**src/rtl/one_bit_cmp.sv**
```systemverilog
// Registered single-bit magnitude comparator with cascade inputs for wider compares.
// Optional saturating per-class result counters when CMP_STATS_EN is defined.
module one_bit_cmp #(
  parameter int CNT_W = 16
) (
  input  logic             clk,
  input  logic             rst,
  input  logic             in_valid,
  input  logic             A,
  input  logic             B,
  input  logic             casc_gt,
  input  logic             casc_eq,
  input  logic             casc_lt,
  output logic             Greater,
  output logic             Equal,
  output logic             Smaller,
`ifdef CMP_STATS_EN
  output logic [CNT_W-1:0] gt_cnt,
  output logic [CNT_W-1:0] eq_cnt,
  output logic [CNT_W-1:0] lt_cnt,
`endif
  output logic             out_valid
);

  logic gt_l;
  logic eq_l;
  logic lt_l;
  logic gt_r;
  logic eq_r;
  logic lt_r;

  assign gt_l = A & ~B;
  assign lt_l = ~A & B;
  assign eq_l = ~(A ^ B);

  // Higher stages win; an undecided or all-zero cascade falls back to local
  always_comb begin
    gt_r = gt_l;
    eq_r = eq_l;
    lt_r = lt_l;
    priority case (1'b1)
      casc_gt: begin
        gt_r = 1'b1;
        eq_r = 1'b0;
        lt_r = 1'b0;
      end
      casc_lt: begin
        gt_r = 1'b0;
        eq_r = 1'b0;
        lt_r = 1'b1;
      end
      casc_eq: begin
        gt_r = gt_l;
        eq_r = eq_l;
        lt_r = lt_l;
      end
      default: begin
        gt_r = gt_l;
        eq_r = eq_l;
        lt_r = lt_l;
      end
    endcase
  end

  always_ff @(posedge clk) begin
    if (rst) begin
      Greater   <= 1'b0;
      Equal     <= 1'b0;
      Smaller   <= 1'b0;
      out_valid <= 1'b0;
    end else begin
      out_valid <= in_valid;
      if (in_valid) begin
        Greater <= gt_r;
        Equal   <= eq_r;
        Smaller <= lt_r;
      end
    end
  end

`ifdef CMP_STATS_EN
  localparam logic [CNT_W-1:0] ONE = CNT_W'(1);

  always_ff @(posedge clk) begin
    if (rst) begin
      gt_cnt <= '0;
      eq_cnt <= '0;
      lt_cnt <= '0;
    end else if (in_valid) begin
      if (gt_r && gt_cnt != '1) gt_cnt <= gt_cnt + ONE;
      if (eq_r && eq_cnt != '1) eq_cnt <= eq_cnt + ONE;
      if (lt_r && lt_cnt != '1) lt_cnt <= lt_cnt + ONE;
    end
  end
`endif

endmodule

```
**config.mk**
```make
export PLATFORM = asap7
export DESIGN_NAME = one_bit_cmp
export DESIGN_NICKNAME = d
export VERILOG_FILES = /design/src/rtl/one_bit_cmp.sv
export SDC_FILE = /design/constraint.sdc
export NUM_CORES = 1
export LEC_CHECK = 0
export ABC_CLOCK_PERIOD_IN_PS = 120
export BUFFER_PORTS_ARGS = -buffer_cell BUFx2_ASAP7_75t_R
export CAP_MARGIN = 20
export CORE_AREA = 3 3 7.1 7.3
export CORNER = TC
export CTS_CLUSTER_DIAMETER = 8
export DETAILED_ROUTE_END_ITERATION = 12
export DIE_AREA = 0 0 10.1 10.3
export REMOVE_ABC_BUFFERS = 1
export SYNTH_ARGS = -nofsm -noshare
export SYNTH_HDL_FRONTEND = slang
export SYNTH_SLANG_ARGS = --single-unit
export TNS_END_PERCENT = 100
```
**constraint.sdc**
```tcl
# times in ps, capacitances in fF
create_clock -name clk -period 120 [get_ports clk]
set_input_delay 24 -clock clk [delete_from_list [all_inputs] [get_ports clk]]
set_output_delay 24 -clock clk [all_outputs]
set_load 10 [all_outputs]
```
**asap7_excerpts/config.mk**
```make
# Excerpt of asap7/config.mk
# A value set with ?= is a default, which the design's own settings replace.
export DONT_USE_CELLS          = *x1p*_ASAP7* *xp*_ASAP7*
export DONT_USE_CELLS          += SDF* ICG*
export IO_PLACER_H             ?= M4
export IO_PLACER_V             ?= M5
export MIN_ROUTING_LAYER       ?= M2
export MIN_CLK_ROUTING_LAYER   ?= M4
export MAX_ROUTING_LAYER       ?= M7
```
**asap7_excerpts/tech.lef**
```lef
# Excerpt of asap7/lef/asap7_tech_1x_201209.lef
LAYER M2
  TYPE ROUTING ;
  DIRECTION HORIZONTAL ;
  WIDTH 0.018 ;
  PITCH 0.045 0.036 ;
END M2
LAYER M3
  TYPE ROUTING ;
  DIRECTION VERTICAL ;
  PITCH 0.036 ;
  WIDTH 0.018 ;
END M3
LAYER M4
  TYPE ROUTING ;
  DIRECTION HORIZONTAL ;
  PITCH 0.048 ;
  WIDTH 0.024 ;
END M4
LAYER M5
  TYPE ROUTING ;
  DIRECTION VERTICAL ;
  PITCH 0.048 ;
  WIDTH 0.024 ;
END M5
LAYER M6
  TYPE ROUTING ;
  DIRECTION HORIZONTAL ;
  PITCH 0.064 ;
  WIDTH 0.032 ;
END M6
LAYER M7
  TYPE ROUTING ;
  DIRECTION VERTICAL ;
  PITCH 0.064 ;
  WIDTH 0.032 ;
  TYPE ROUTING ;
  DIRECTION VERTICAL ;
END M7
# Excerpt of asap7/lef/asap7sc7p5t_28_R_1x_220121a.lef
SITE asap7sc7p5t
  CLASS CORE ;
  SIZE 0.054 BY 0.270 ;
END asap7sc7p5t
```
**asap7_excerpts/setRC.tcl**
```tcl
# Excerpt of asap7/setRC.tcl
# kohm/um and fF/um, for estimates until the routed wires are extracted.
set_layer_rc -layer M2 -resistance 4.62311E-02 -capacitance 1.84542E-01
set_layer_rc -layer M3 -resistance 3.63251E-02 -capacitance 1.53955E-01
set_layer_rc -layer M4 -resistance 2.03083E-02 -capacitance 1.89434E-01
set_layer_rc -layer M5 -resistance 1.93005E-02 -capacitance 1.71593E-01
set_layer_rc -layer M6 -resistance 1.18619E-02 -capacitance 1.76146E-01
set_layer_rc -layer M7 -resistance 1.25311E-02 -capacitance 1.47030E-01
set_wire_rc -signal -resistance 3.23151E-02 -capacitance 1.73323E-01
set_wire_rc -clock -resistance 5.13971E-02 -capacitance 1.44549E-01
```
**asap7_excerpts/cells.lib**
```liberty
/* Parts of the Liberty data used for synthesis and timing (excerpt, values as in the source). It
   holds, for a selection of cell families, the type with the most total area after synthesis of the
   first run. Some cells of the worst setup path after layout of the first run are included. Delay
   tables are given for some arcs of that path. The other tables are samples, cut to their first
   index points. All files have the units and conditions of the first. Everything else is left out.
   */
/* asap7/lib/NLDM/asap7sc7p5t_AO_RVT_TT_nldm_211120.lib.gz */
library (asap7sc7p5t_AO_RVT_TT_nldm_211120) {
  delay_model : table_lookup;
  capacitive_load_unit (1,ff);
  leakage_power_unit : "1pW";
  time_unit : "1ps";
  voltage_unit : "1V";
  nom_temperature : 25;
  nom_voltage : 0.7;
  operating_conditions (PVT_0P7V_25C) {
    process : 1;
    temperature : 25;
    voltage : 0.7;
  }
  cell (AOI211x1_ASAP7_75t_R) {
    area : 0.17496;
    leakage_power () {
      value : 89.8689;
    }
    pin (Y) {
      direction : output;
      function : "(!A1 * !B * !C) + (!A2 * !B * !C)";
    }
    pin (A1) {
      direction : input;
      capacitance : 0.821352;
    }
    pin (A2) {
      direction : input;
      capacitance : 0.905058;
    }
    pin (B) {
      direction : input;
      capacitance : 0.880672;
    }
    pin (C) {
      direction : input;
      capacitance : 0.96419;
    }
  }
}
/* asap7/lib/NLDM/asap7sc7p5t_INVBUF_RVT_TT_nldm_220122.lib.gz */
library (asap7sc7p5t_INVBUF_RVT_TT_nldm_211120) {
  lu_table_template (delay_template_7x7_x1) {
    variable_1 : input_net_transition;
    variable_2 : total_output_net_capacitance;
  }
  power_lut_template (power_template_7x7_x1) {
    variable_1 : input_transition_time;
    variable_2 : total_output_net_capacitance;
  }
  cell (INVx1_ASAP7_75t_R) {
    area : 0.04374;
    leakage_power () {
      value : 51.1588;
    }
    pin (Y) {
      direction : output;
      function : "!A";
      timing () {
        related_pin : "A";
        timing_sense : negative_unate;
        timing_type : combinational;
        cell_rise (delay_template_7x7_x1) {
          index_1 ("5, 10, 20, 40, 80, 160, 320");
          index_2 ("0.72, 1.44, 2.88, 5.76, 11.52, 23.04, 46.08");
          values ( \
            "6.90715, 9.84125, 15.5755, 26.9756, 49.6911, 95.0852, 185.841", \
            "8.69936, 11.6159, 17.3129, 28.738, 51.4415, 96.774, 187.526", \
            "11.5932, 15.2686, 21.1646, 32.4575, 55.0418, 100.506, 191.151", \
            "15.6899, 20.6986, 28.2361, 39.9619, 62.513, 107.798, 198.791", \
            "21.0838, 28.1233, 38.7407, 54.3196, 77.9532, 123.03, 213.516", \
            "28.5652, 38.3047, 53.061, 74.7708, 106.1, 154.007, 243.749", \
            "38.8422, 52.0426, 72.259, 102.852, 146.785, 210.057, 305.864" \
          );
        }
      }
      internal_power () {
        related_pin : "A";
        rise_power (power_template_7x7_x1) {
          index_1 ("5, 10, 20");
          index_2 ("0.72, 1.44");
          values ( \
            "0.121576, 0.124757", \
            "0.116237, 0.119238", \
            "0.114365, 0.116262" \
          );
        }
      }
    }
    pin (A) {
      direction : input;
      capacitance : 0.619928;
    }
  }
}
/* asap7/lib/NLDM/asap7sc7p5t_OA_RVT_TT_nldm_211120.lib.gz */
library (asap7sc7p5t_OA_RVT_TT_nldm_211120) {
  cell (OA21x2_ASAP7_75t_R) {
    area : 0.10206;
    leakage_power () {
      value : 177.822;
    }
    pin (Y) {
      direction : output;
      function : "(A1 * B) + (A2 * B)";
    }
    pin (A1) {
      direction : input;
      capacitance : 0.554684;
    }
    pin (A2) {
      direction : input;
      capacitance : 0.584891;
    }
    pin (B) {
      direction : input;
      capacitance : 0.572654;
    }
  }
}
/* asap7/lib/NLDM/asap7sc7p5t_SEQ_RVT_TT_nldm_220123.lib */
library (asap7sc7p5t_SEQ_RVT_TT_nldm_220123) {
  lu_table_template (delay_template_7x7) {
    variable_1 : input_net_transition;
    variable_2 : total_output_net_capacitance;
  }
  power_lut_template (passive_power_template_7x1) {
    variable_1 : input_transition_time;
  }
  cell (DFFHQNx1_ASAP7_75t_R) {
    area : 0.2916;
    leakage_power () {
      value : 229.737;
    }
    pin (QN) {
      direction : output;
      function : "IQN";
      timing () {
        related_pin : "CLK";
        timing_sense : non_unate;
        timing_type : rising_edge;
        cell_fall (delay_template_7x7) {
          index_1 ("5, 10, 20, 40, 80, 160, 320");
          index_2 ("0.72, 1.44, 2.88, 5.76, 11.52, 23.04, 46.08");
          values ( \
            "45.3965, 50.6291, 58.9449, 71.3712, 92.0028, 130.155, 205.035", \
            "47.1353, 52.3665, 60.6831, 73.1098, 93.7363, 131.906, 206.78", \
            "50.4067, 55.6394, 63.9543, 76.3841, 97.0178, 135.181, 210.049", \
            "56.0443, 61.2689, 69.5821, 82.014, 102.663, 140.816, 215.688", \
            "63.7522, 69.0054, 77.3232, 89.7627, 110.403, 148.556, 223.446", \
            "74.2208, 79.4393, 87.7537, 100.194, 120.85, 159.017, 233.905", \
            "88.24, 93.4425, 101.744, 114.199, 134.848, 173.039, 247.907" \
          );
        }
      }
    }
    pin (CLK) {
      direction : input;
      capacitance : 0.474736;
      internal_power () {
        when : "(!D * !QN)";
        fall_power (passive_power_template_7x1) {
          index_1 ("5, 10");
          values ( \
            "0.573837, 0.570405" \
          );
        }
      }
    }
    pin (D) {
      direction : input;
      capacitance : 0.558822;
    }
    ff (IQN,IQNN) {
      clocked_on : "CLK";
      next_state : "!D";
    }
  }
}
/* asap7/lib/NLDM/asap7sc7p5t_SIMPLE_RVT_TT_nldm_211120.lib.gz */
library (asap7sc7p5t_SIMPLE_RVT_TT_nldm_211120) {
  cell (AND3x1_ASAP7_75t_R) {
    area : 0.08748;
    leakage_power () {
      value : 100.76;
    }
    pin (Y) {
      direction : output;
      function : "(A * B * C)";
    }
    pin (A) {
      direction : input;
      capacitance : 0.589755;
    }
    pin (B) {
      direction : input;
      capacitance : 0.553015;
    }
    pin (C) {
      direction : input;
      capacitance : 0.55229;
    }
  }
}
```
# [Word level (Yosys, flattened, before mapping)]
# Index checks and enable logic that the tools add are counted.
[word_totals] regBits=4 latchBits=0 ramBits=0 rom_bits=0 out_inout_bits=4 word_cells=16 memories=0
[classes] add_sub_neg=0 mul=0 div=0 magnitude_cmp=0 n_eq_ne=0 n_shift=0 muxes=6 n_bitwise=6 n_reduce_logical=0
[op_table] operator="$mux 1" n=6
[op_table] operator="$not 1->1" n=3
[op_table] operator="$and 1x1->1" n=2
[op_table] operator="$xor 1x1->1" n=1

# [Depth between registers and ports, before layout]
# Gate-level depths: netlist of the first run.
[logic_depth] ltp_word=4 depth_mapped=4 depth_no_buf=4

# [Worst setup path after synthesis of the first run]
# No wires, ideal clock.
[synth_path] path_type="input to register" from="in B" to="reg Equal" setup_time_ps=18.7 t_arrival_ps=111.5 required_ps=101.3 setup_slack_ps=-10.2 path_stages=4 n_path_buf=0 path_cell_list="XOR2x1 OR4x1 OA21x2 NOR2x2"
[synth_via] elab_chain_cells=4
[synth_rtl] element="start: declaration" line="10" rtl="input logic B,"
[synth_rtl] element="$xor 1x1->1" line="34" rtl="assign eq_l = ~(A ^ B);"
[synth_rtl] element="$not 1->1" line="34"
[synth_rtl] element="$mux 1 (2 in a row)" line="41" rtl="priority case (1'b1)"
[synth_rtl] element="end signal: assignment" line="75" rtl="Equal <= eq_r;"
[synth_rtl] element="end: declaration" line="15" rtl="output logic Equal,"
# Every way passes these cells.
# A chain may end at the register's enable or synchronous reset.

# [Worst setup path after layout of the first run]
[layout_path] from="reg Greater" to="out Greater"
[layout_lines] element="start: declaration" line="14" rtl="output logic Greater,"
[layout_lines] element="start signal: assignment" line="74" rtl="Greater <= gt_r;"
# No word-level cell between the ends.

# [Cells and area after synthesis of the first run, for the excerpt's cell types]
[synth_cells_by_type] cell_type="DFFHQNx1" n=4 area_um2=1.166
[synth_cells_by_type] cell_type="INVx1" n=8 area_um2=0.350
[synth_cells_by_type] cell_type="OA21x2" n=2 area_um2=0.204
[synth_cells_by_type] cell_type="AND3x1" n=2 area_um2=0.175
[synth_cells_by_type] cell_type="AOI211x1" n=1 area_um2=0.175
[synth_cells_by_type] cell_type="other types (7)" n=7 area_um2=0.773
[synth_cells_by_type] cell_type="all cells" n=24 area_um2=2.843

# [Slew, load and delay along the final worst setup path of the first run]
# Extracted parasitics: loads include the wires, and delays are computed at the effective capacitance, not at the whole load.
[layout_launch] path_type="register to output" launch_clock_arrival_ps=34.2
[layout_arcs] cell_type="DFFHQNx1" pins="CLK to QN" edges="rise to fall" input_wire_delay_ps=0.0 input_transition_ps=9.9 load_cap_fF=1.41 arc_delay_ps=52.0
[layout_arcs] cell_type="INVx1" pins="A to Y" edges="fall to rise" input_wire_delay_ps=0.1 input_transition_ps=24.6 load_cap_fF=1.25 arc_delay_ps=15.4
[layout_arcs] cell_type="BUFx6f" pins="A to Y" edges="rise to rise" input_wire_delay_ps=0.1 input_transition_ps=17.6 load_cap_fF=10.25 arc_delay_ps=23.8
[layout_capture] t_arrival_ps=127.3 required_ps=96.0 setup_slack_ps=-31.3

==> run_results.csv, run 1 <==
group,metric,value,unit
routing,routed_wl,76,µm
critical_path,r2r.worst_path.cells,3,
power_and_ir_drop,p_sw,32.8,µW
critical_path,crit_start,"Greater",
timing,period_share,126,%
timing,slew_violations,0,
logic_synthesis,syn_area,2.84,µm²
critical_path,required,96,ps
finish,drive_above_1_share,53.5,%
place,hpwl,69.1,µm
logic_synthesis,synth_cells,24,
global_route,grt_start_max_net_pins,6,
critical_path,end_kind,"output port",
cts,cts_buffer_depth,2,
cts,cts_made_buffers,3,
die,die_h,10.3,µm
timing,slew_headroom,92.2,%
cts,clock-sinks,4,
cts,clk_latency,34,ps
timing,setup_slack,-31.3,ps
logic_synthesis,ys_types,12,
timing,setup_tns,-116,ps
timing,hold_viol,0,
die,die_area,104,µm²
routing,drcViolationCount,0,
routing,route.detailed.wl_per_inst,1.04,µm
logic_synthesis,synth_seq_cells,4,
die,initial_utilization,17.3,%
place,gp_congestion,0.440,
critical_path,rrSetupSlack,-0.3,ps
power_and_ir_drop,p_clk_share,35.3,%
routing,dr.pass1.iters,2,
global_route,grt-ovfl-total,0,
timing,skew,0,ps
die,io_pins,12,
global_route,grt_pass1_vias,266,
timing,hold_slack,7.20,ps
timing,setup_viol,5,
routing,vias,233,
die,core_area,16.4,µm²
timing,max_freq,6.61,GHz
power_and_ir_drop,power.internal,82.4,µW
cts,cts-htree-levels,1,
cts,tritoncts,"built",
cts,cts-root-buf,"BUFx2",
run_status,status,"complete, but fails checks",
logic_synthesis,postSynthAreaPerCell,0.118,µm²
finish,nets,53,
place,port_buffers,10,
min_path,min_path_type,"primary input to register",
critical_path,cp.arrival,127,ps
timing,worstMarginPinSlew,24.8,ps
power_and_ir_drop,leakage,4.85,nW
routing,drtAntennaViolNets,0,
critical_path,regToRegEndpoint,"Equal",
timing,fin_crit,151,ps
place,dpl_cell_area,4.88,µm²
routing,drt_iter0_drc,4,
critical_path,crit_path_end,"Greater",
power_and_ir_drop,ir_drop,3560,µV
routing,viasPerCell,3.19,
finish,areaGrowthSynthToFinish,92.8,%
critical_path,r2r-start,"Equal",
logic_synthesis,ys_seq_area_share,41.0,%
critical_path,crit_type,"register to output port",
cts,clk_pin_slew,10,ps
finish,design_area,5.48,µm²
routing,wl_m2,27,µm
power_and_ir_drop,finalPower,115,µW
run_status,violations,"setup timing",
flow_run,maxCapViolCount,0,
critical_path,worstSetupStartpointType,"register",
power_and_ir_drop,p_per_area,21000,nW/µm²
critical_path,cp_max_fo,2,
routing,m3WireLength,22,µm
global_route,grtUsageTotal,1.10,%
power_and_ir_drop,combPwrFrac,27.4,%
routing,m4_length,23,µm
logic_synthesis,yosysWarningCount,1,
global_route,grt_first_pass_wirelength,123,µm
finish,n_antenna_cell,0,
die,die_w,10.1,µm
power_and_ir_drop,swShare,28.5,%
die,num_rows,15,
power_and_ir_drop,p_seq_share,37.3,%
timing,rsz0062_at_grt,"yes",
-- power groups by stage --
stage	Combinational, mW	Sequential [mW]	Clock (mW)
after floorplan	0.0154	0.0438	0
after global placement	0.0282	0.0438	0
after detailed placement	0.0283	0.0438	0
after CTS	0.0337	0.0430	0.0409
after global routing	0.0332	0.0430	0.0441
final	0.0316	0.0430	0.0407
-- worst min-delay path by stage --
stage	cells after the start	endpoint	startpoint
finish	2	Equal	rst
global route	2	Equal	rst
CTS	2	Equal	rst
detailed placement	2	Equal	rst
global placement	2	Equal	rst
floorplan	1	Equal	rst
-- metrics by stage --
| step | utilization, % | setup WS, ps | cells |
|---|---|---|---|
| after detailed placement | 29.8 | -34.9 | 69 |
| after global routing | 33.4 | -37.4 | 73 |
| after floorplan | - | -10.2 | 24 |
| final | 33.4 | -31.3 | 73 |
| after global placement | 29.8 | -34.7 | 69 |
| after CTS | 34.5 | -32.1 | 75 |
-- flip-flops by register name, summed over array words and instances (netlist names) --
| register | flops |
|---|---|
| Smaller | 1 |
| Equal | 1 |
| Greater | 1 |
| out_valid | 1 |
-- critical path, stage by stage, from the launching register on --
cell,delay [ps]
DFFHQNx1,52
INVx1,15
BUFx6f,24
-- cells by family (layout without fill, tap and decap cells) --
family                 count (synthesis)  after routing  synth area share [%]
buffers and inverters                  8             27                  12.3
AND/OR/NAND/NOR                        7              7                  24.1
AO/OA/AOI/OAI                          4              4                  16.4
flip-flops                             4              4                  41.0
XOR/XNOR                               1              1                  6.15
-- synth_stat cells (all sizes together) --
cell type  n  area [µm²]
NOR2       2       0.233
AND2       1      0.0875
INV        8       0.350
XOR2       1       0.175
OR4        1       0.102
AO21       1      0.0875
AND3       2       0.175
OR3        1      0.0875
AOI211     1       0.175
OA21       2       0.204
DFFHQN     4        1.17
-- repair_timing --
action | in CTS | in global routing
hold buffers | 0 | 0
endpoints found under the setup margin | 4 | 7
pin swaps | 0 | 2
resized for setup | 12 | 0
setup buffers | 3 | 2
-- per-layer routing --
| metal | vias up | track usage [%] | share of wire, % |
|---|---|---|---|
| M1 | 110 | - | - |
| M2 | 100 | 1.77 | 36 |
| M3 | 16 | 1.13 | 29 |
| M4 | 7 | 2.08 | 30 |
| M5 | 0 | 0.798 | 3.9 |
| M6 | 0 | 0 | 0 |
| M7 | - | 0 | 0 |
-- area by class of cell --
| cell class | count | area [µm²] |
|---|---|---|
| clock buffers | 3 | 0.219 |
| multi-input cells | 12 | 1.33 |
| repair buffers | 16 | 1.55 |
| flip-flops and latches | 4 | 1.17 |
| fillers | 98 | 10.9 |
| inverters | 8 | 0.350 |
| well taps | 30 | 0.875 |
-- cell usage in the layout (no fill, tap or decap) --
cell,count
XOR2x1,1
NOR2x1,1
BUFx2,9
INVx1,8
AND2x2,1
AOI211x1,1
DFFHQNx1,4
AO21x1,1
BUFx6f,4
NOR2x2,1
OR4x1,1
OA21x2,2
AND3x1,2
BUFx3,6
OR3x1,1
(Power assumes the default switching activity.)
==> run 2: changes to the inputs <==
--- a/config.mk
+++ b/config.mk
@@ -11,9 +11,11 @@
 export CORE_AREA = 3 3 7.1 7.3
 export CORNER = TC
 export CTS_CLUSTER_DIAMETER = 8
+export CTS_CLUSTER_SIZE = 16
 export DETAILED_ROUTE_END_ITERATION = 12
 export DIE_AREA = 0 0 10.1 10.3
 export REMOVE_ABC_BUFFERS = 1
+export SKIP_CTS_REPAIR_TIMING = 1
 export SYNTH_ARGS = -nofsm -noshare
 export SYNTH_HDL_FRONTEND = slang
 export SYNTH_SLANG_ARGS = --single-unit
==> run_results.csv, run 2 (synthesis results as in run 1) <==
group,metric,value,unit
cts,cts-htree-levels,1,
run_status,violations,"setup timing",
cts,clk_latency,34,ps
finish,ff_latch_area,1.17,µm²
finish,areaGrowthSynthToFinish,95.9,%
min_path,hold_end,"Equal",
finish,layout_common_cells,"9 x BUFx2, 8 x INVx1, 7 x BUFx3",
die,initial_utilization,17.3,%
critical_path,path_delay_family,"flip-flops",
critical_path,cp_max_fo,2,
place,port_buffers,10,
cts,tritoncts,"built",
place,dpl_cell_area,4.88,µm²
die,io_pins,12,
critical_path,path_buf_inv,2,
die,core_area,16.4,µm²
finish,design_area,5.57,µm²
cts,cts_made_buffers,3,
finish,mostFrequentLayoutCell,"BUFx2",
critical_path,crit_type,"register to output port",
timing,hold_viol,0,
timing,fin_crit,152,ps
global_route,grtUsageTotal,1.06,%
critical_path,r2r.worst_path.cells,3,
min_path,worstHoldStart,"rst",
power_and_ir_drop,finalPower,116,µW
finish,n_antenna_cell,0,
power_and_ir_drop,leakage,4.98,nW
routing,route.detailed.wl_per_inst,1.05,µm
routing,drt_iter0_drc,4,
critical_path,slowest_delay,53,ps
place,hpwl,69.1,µm
global_route,grt_start_max_net_pins,6,
routing,drtAntennaViolNets,0,
flow_run,maxCapViolCount,0,
routing,m3WireLength,23,µm
critical_path,regToRegEndpoint,"Equal",
timing,skew,0,ps
routing,dr.pass1.iters,2,
critical_path,worstSetupStartpointType,"register",
timing,setup_viol,5,
timing,setup_slack,-32.2,ps
timing,slew_violations,0,
power_and_ir_drop,p_per_area,20900,nW/µm²
critical_path,rrSetupSlack,-0.3,ps
routing,wl_m2,28,µm
finish,fillers,101,
critical_path,path_cells,"INVx1, BUFx6f",
die,num_rows,15,
die,die_h,10.3,µm
routing,drcViolationCount,0,
global_route,grt-ovfl-total,0,
power_and_ir_drop,ir_drop,3570,µV
critical_path,r2r-start,"Equal",
die,die_w,10.1,µm
finish,nets,54,
finish,multi_input_area,1.33,µm²
critical_path,cp.arrival,128,ps
timing,slew_headroom,92.0,%
finish,drive_above_1_share,54.5,%
routing,m4_length,23,µm
global_route,grt_pass1_vias,250,
die,die_area,104,µm²
cts,cts_buffer_depth,2,
routing,vias,242,
cts,cts-root-buf,"BUFx2",
timing,period_share,127,%
timing,worstMarginPinSlew,25.5,ps
timing,rsz0062_at_grt,"yes",
min_path,min_path_type,"primary input to register",
routing,routed_wl,78,µm
global_route,grt_first_pass_wirelength,115,µm
run_status,status,"complete, but fails checks",
place,gp_congestion,0.440,
critical_path,end_kind,"output port",
critical_path,slowest_stage,"DFFHQNx1",
cts,clk_pin_slew,10,ps
min_path,whs_path_depth,2,
critical_path,required,96,ps
cts,clock-sinks,4,
routing,viasPerCell,3.27,
timing,max_freq,6.57,GHz
## run 2: cell type report
class | count | area share (%)
clock buffers | 3 | 3.93
repair buffers | 17 | 29.3
inverters | 8 | 6.28
multi-input cells | 12 | 23.8
well taps | 30 | 15.7
flip-flops and latches | 4 | 20.9
## run 2: worst max-delay path by stage
stage / startpoint / endpoint / slack [ps] / depth (start not counted)
floorplan: B / Equal / -10 / 4
global route: Greater / Greater / -38 / 2
finish: Greater / Greater / -32 / 2
detailed placement: B / Equal / -35 / 5
global placement: B / Equal / -35 / 5
CTS: Greater / Greater / -43 / 2
## run 2: report_power, final
group / total [mW] / switching [mW] / leakage, nW / internal (mW)
sequential: 0.0430 / 0.000961 / 0.899 / 0.0420
combinational: 0.0327 / 0.0165 / 3.87 / 0.0162
clock: 0.0406 / 0.0155 / 0.205 / 0.0251
## run 2: worst register-to-register path, stage by stage, from the launching register on
cell and delay (ps):
DFFHQNx1 52, BUFx3 23, OA21x2 26, NOR2x2 9
## run 2: layer usage
metal  GRT usage [%]  vias to the layer above  share of wire [%]
M1                 -                      112                  -
M2              1.67                      103                 36
M3              1.08                       20                 29
M4              2.04                        7                 29
M5             0.798                        0                3.8
M6                 0                        0                  0
M7                 0                        -                  0
## run 2: metrics by stage
stage	hold WS (ps)	util [%]	worst slack [ps]	cells	TNS, ps
6_report	7.44	34.0	-32.2	74	-117
5_1_grt	6.79	34.0	-37.7	74	-142
4_1_cts	7.26	31.1	-43.0	72	-162
3_5_place_dp	44.5	29.8	-34.9	69	-89.2
3_3_place_gp	44.8	29.8	-34.7	69	-87.1
2_1_floorplan	20.0	-	-10.2	24	-21.4
==> run 3: changes to the inputs <==
--- a/config.mk
+++ b/config.mk
@@ -14,7 +14,8 @@
 export CTS_CLUSTER_SIZE = 16
 export DETAILED_ROUTE_END_ITERATION = 12
 export DIE_AREA = 0 0 10.1 10.3
-export REMOVE_ABC_BUFFERS = 1
+export MAX_ROUTING_LAYER = M5
+export SETUP_SLACK_MARGIN = 40.0
 export SKIP_CTS_REPAIR_TIMING = 1
 export SYNTH_ARGS = -nofsm -noshare
 export SYNTH_HDL_FRONTEND = slang
==> run_results.csv, run 3 (synthesis results as in run 1) <==
group,metric,value,unit
run_status,status,"complete, but fails checks",
run_status,violations,"setup timing",
routing,routed_wl,74,µm
die,initial_utilization,17.3,%
routing,highest_layer,"M5",
die,die_area,104,µm²
routing,route.detailed.wl_per_inst,0.987,µm
critical_path,slowest_stage,"DFFHQNx1",
finish,areaGrowthSynthToFinish,108,%
critical_path,end_kind,"output port",
place,hpwl,67.1,µm
critical_path,crit_type,"register to output port",
cts,cts_made_buffers,3,
timing,skew,0,ps
timing,setup_viol,7,
finish,layout_common_cells,"9 x BUFx2, 7 x BUFx3, 5 x BUFx6f",
cts,clk_pin_slew,9,ps
die,num_rows,15,
timing,worstMarginPinSlew,34.2,ps
die,die_w,10.1,µm
routing,m4_length,20,µm
global_route,grt_start_max_net_pins,6,
finish,drive_above_1_share,64.4,%
place,gp_congestion,0.465,
finish,nets,55,
die,io_pins,12,
global_route,grt_first_pass_wirelength,108,µm
power_and_ir_drop,finalPower,119,µW
global_route,grt-ovfl-total,0,
timing,hold_viol,0,
logic_synthesis,synth_nets,32,
finish,fin_cells,75,
timing,rsz0062_at_grt,"yes",
die,core_area,16.4,µm²
routing,drcViolationCount,0,
place,dpl_cell_area,5.13,µm²
cts,cts-root-buf,"BUFx2",
timing,slew_violations,0,
cts,clk_latency,34,ps
cts,cts_buffer_depth,2,
critical_path,path_delay_family,"flip-flops",
critical_path,cp_max_fo,2,
finish,fillers,85,
timing,slew_headroom,89.3,%
critical_path,path_cells,"INVx3, BUFx6f",
critical_path,required,96,ps
routing,wl_m2,30,µm
cts,clock-sinks,4,
power_and_ir_drop,ir_drop,4160,µV
routing,drtAntennaViolNets,0,
die,die_h,10.3,µm
place,port_buffers,10,
timing,setup_slack,-30.9,ps
power_and_ir_drop,leakage,5.63,nW
critical_path,worstSetupStartpointType,"register",
critical_path,path_buf_inv,2,
critical_path,slowest_delay,58,ps
place,dp.cells,69,
finish,mostFrequentLayoutCell,"BUFx2",
routing,dr.pass1.iters,2,
finish,post-route-util,36.0,%
cts,cts-htree-levels,1,
timing,max_freq,6.63,GHz
power_and_ir_drop,p_per_area,20200,nW/µm²
finish,design_area,5.90,µm²
routing,m3WireLength,17,µm
flow_run,maxCapViolCount,0,
routing,viasPerCell,3.23,
finish,n_antenna_cell,0,
routing,vias,242,
cts,tritoncts,"built",
min_path,min_path_type,"primary input to register",
global_route,grt_pass1_vias,220,
routing,drt_iter0_drc,5,
timing,fin_crit,151,ps
timing,period_share,126,%
global_route,grtUsageTotal,1.25,%
critical_path,cp.arrival,127,ps
run 3: path summary, 6_finish.rpt:
| path | startpoint | endpoint | slack, ps | depth (start not counted) |
|---|---|---|---|---|
| setup / recovery | Smaller | Smaller | -31 | 2 |
| hold / removal | rst | Equal | 5 | 2 |
| setup reg to reg | Smaller | Smaller | -20 | 4 |
| hold reg to reg | Equal | Equal | 87 | 3 |
run 3: final cells by class:
| cell class | instances | area [µm²] | area share, % |
|---|---|---|---|
| Multi-Input combinational cell | 12 | 1.33 | 22.5 |
| Clock buffer | 3 | 0.219 | 3.70 |
| Timing Repair Buffer | 18 | 1.78 | 30.1 |
| Inverter | 8 | 0.539 | 9.14 |
| Tap cell | 30 | 0.875 | 14.8 |
| Sequential cell | 4 | 1.17 | 19.8 |
run 3: stage by stage:
stage,hold WS (ps),setup TNS [ps],setup WS (ps)
5_1_grt,5.15,-168,-35.3
4_1_cts,5.33,-179,-45.9
3_3_place_gp,42.4,-115,-35.6
6_report,5.32,-146,-30.9
2_1_floorplan,18.5,-7.90,-6.55
3_5_place_dp,42.3,-116,-35.4
run 3: per-layer routing:
layer  track usage, %  vias up
M3              0.596       15
M2               1.74      108
M7                  -        -
M4               1.45        5
M1                  -      114
M6                  -        0
M5               1.37        0
run 3: report_power, final:
part / total [mW] / internal [mW] / leakage (nW) / switching, mW
clock network: 0.0399 / 0.0251 / 0.205 / 0.0149
logic: 0.0354 / 0.0179 / 4.53 / 0.0175
registers: 0.0437 / 0.0421 / 0.899 / 0.00165
total: 0.119 / 0.0851 / 5.63 / 0.0340
run 3: worst reg2reg max path: stages (launching register included):
cell and delay, ps:
DFFHQNx1 58, BUFx3 25, BUFx3 17, NOR2x1 9, OA21x2 20
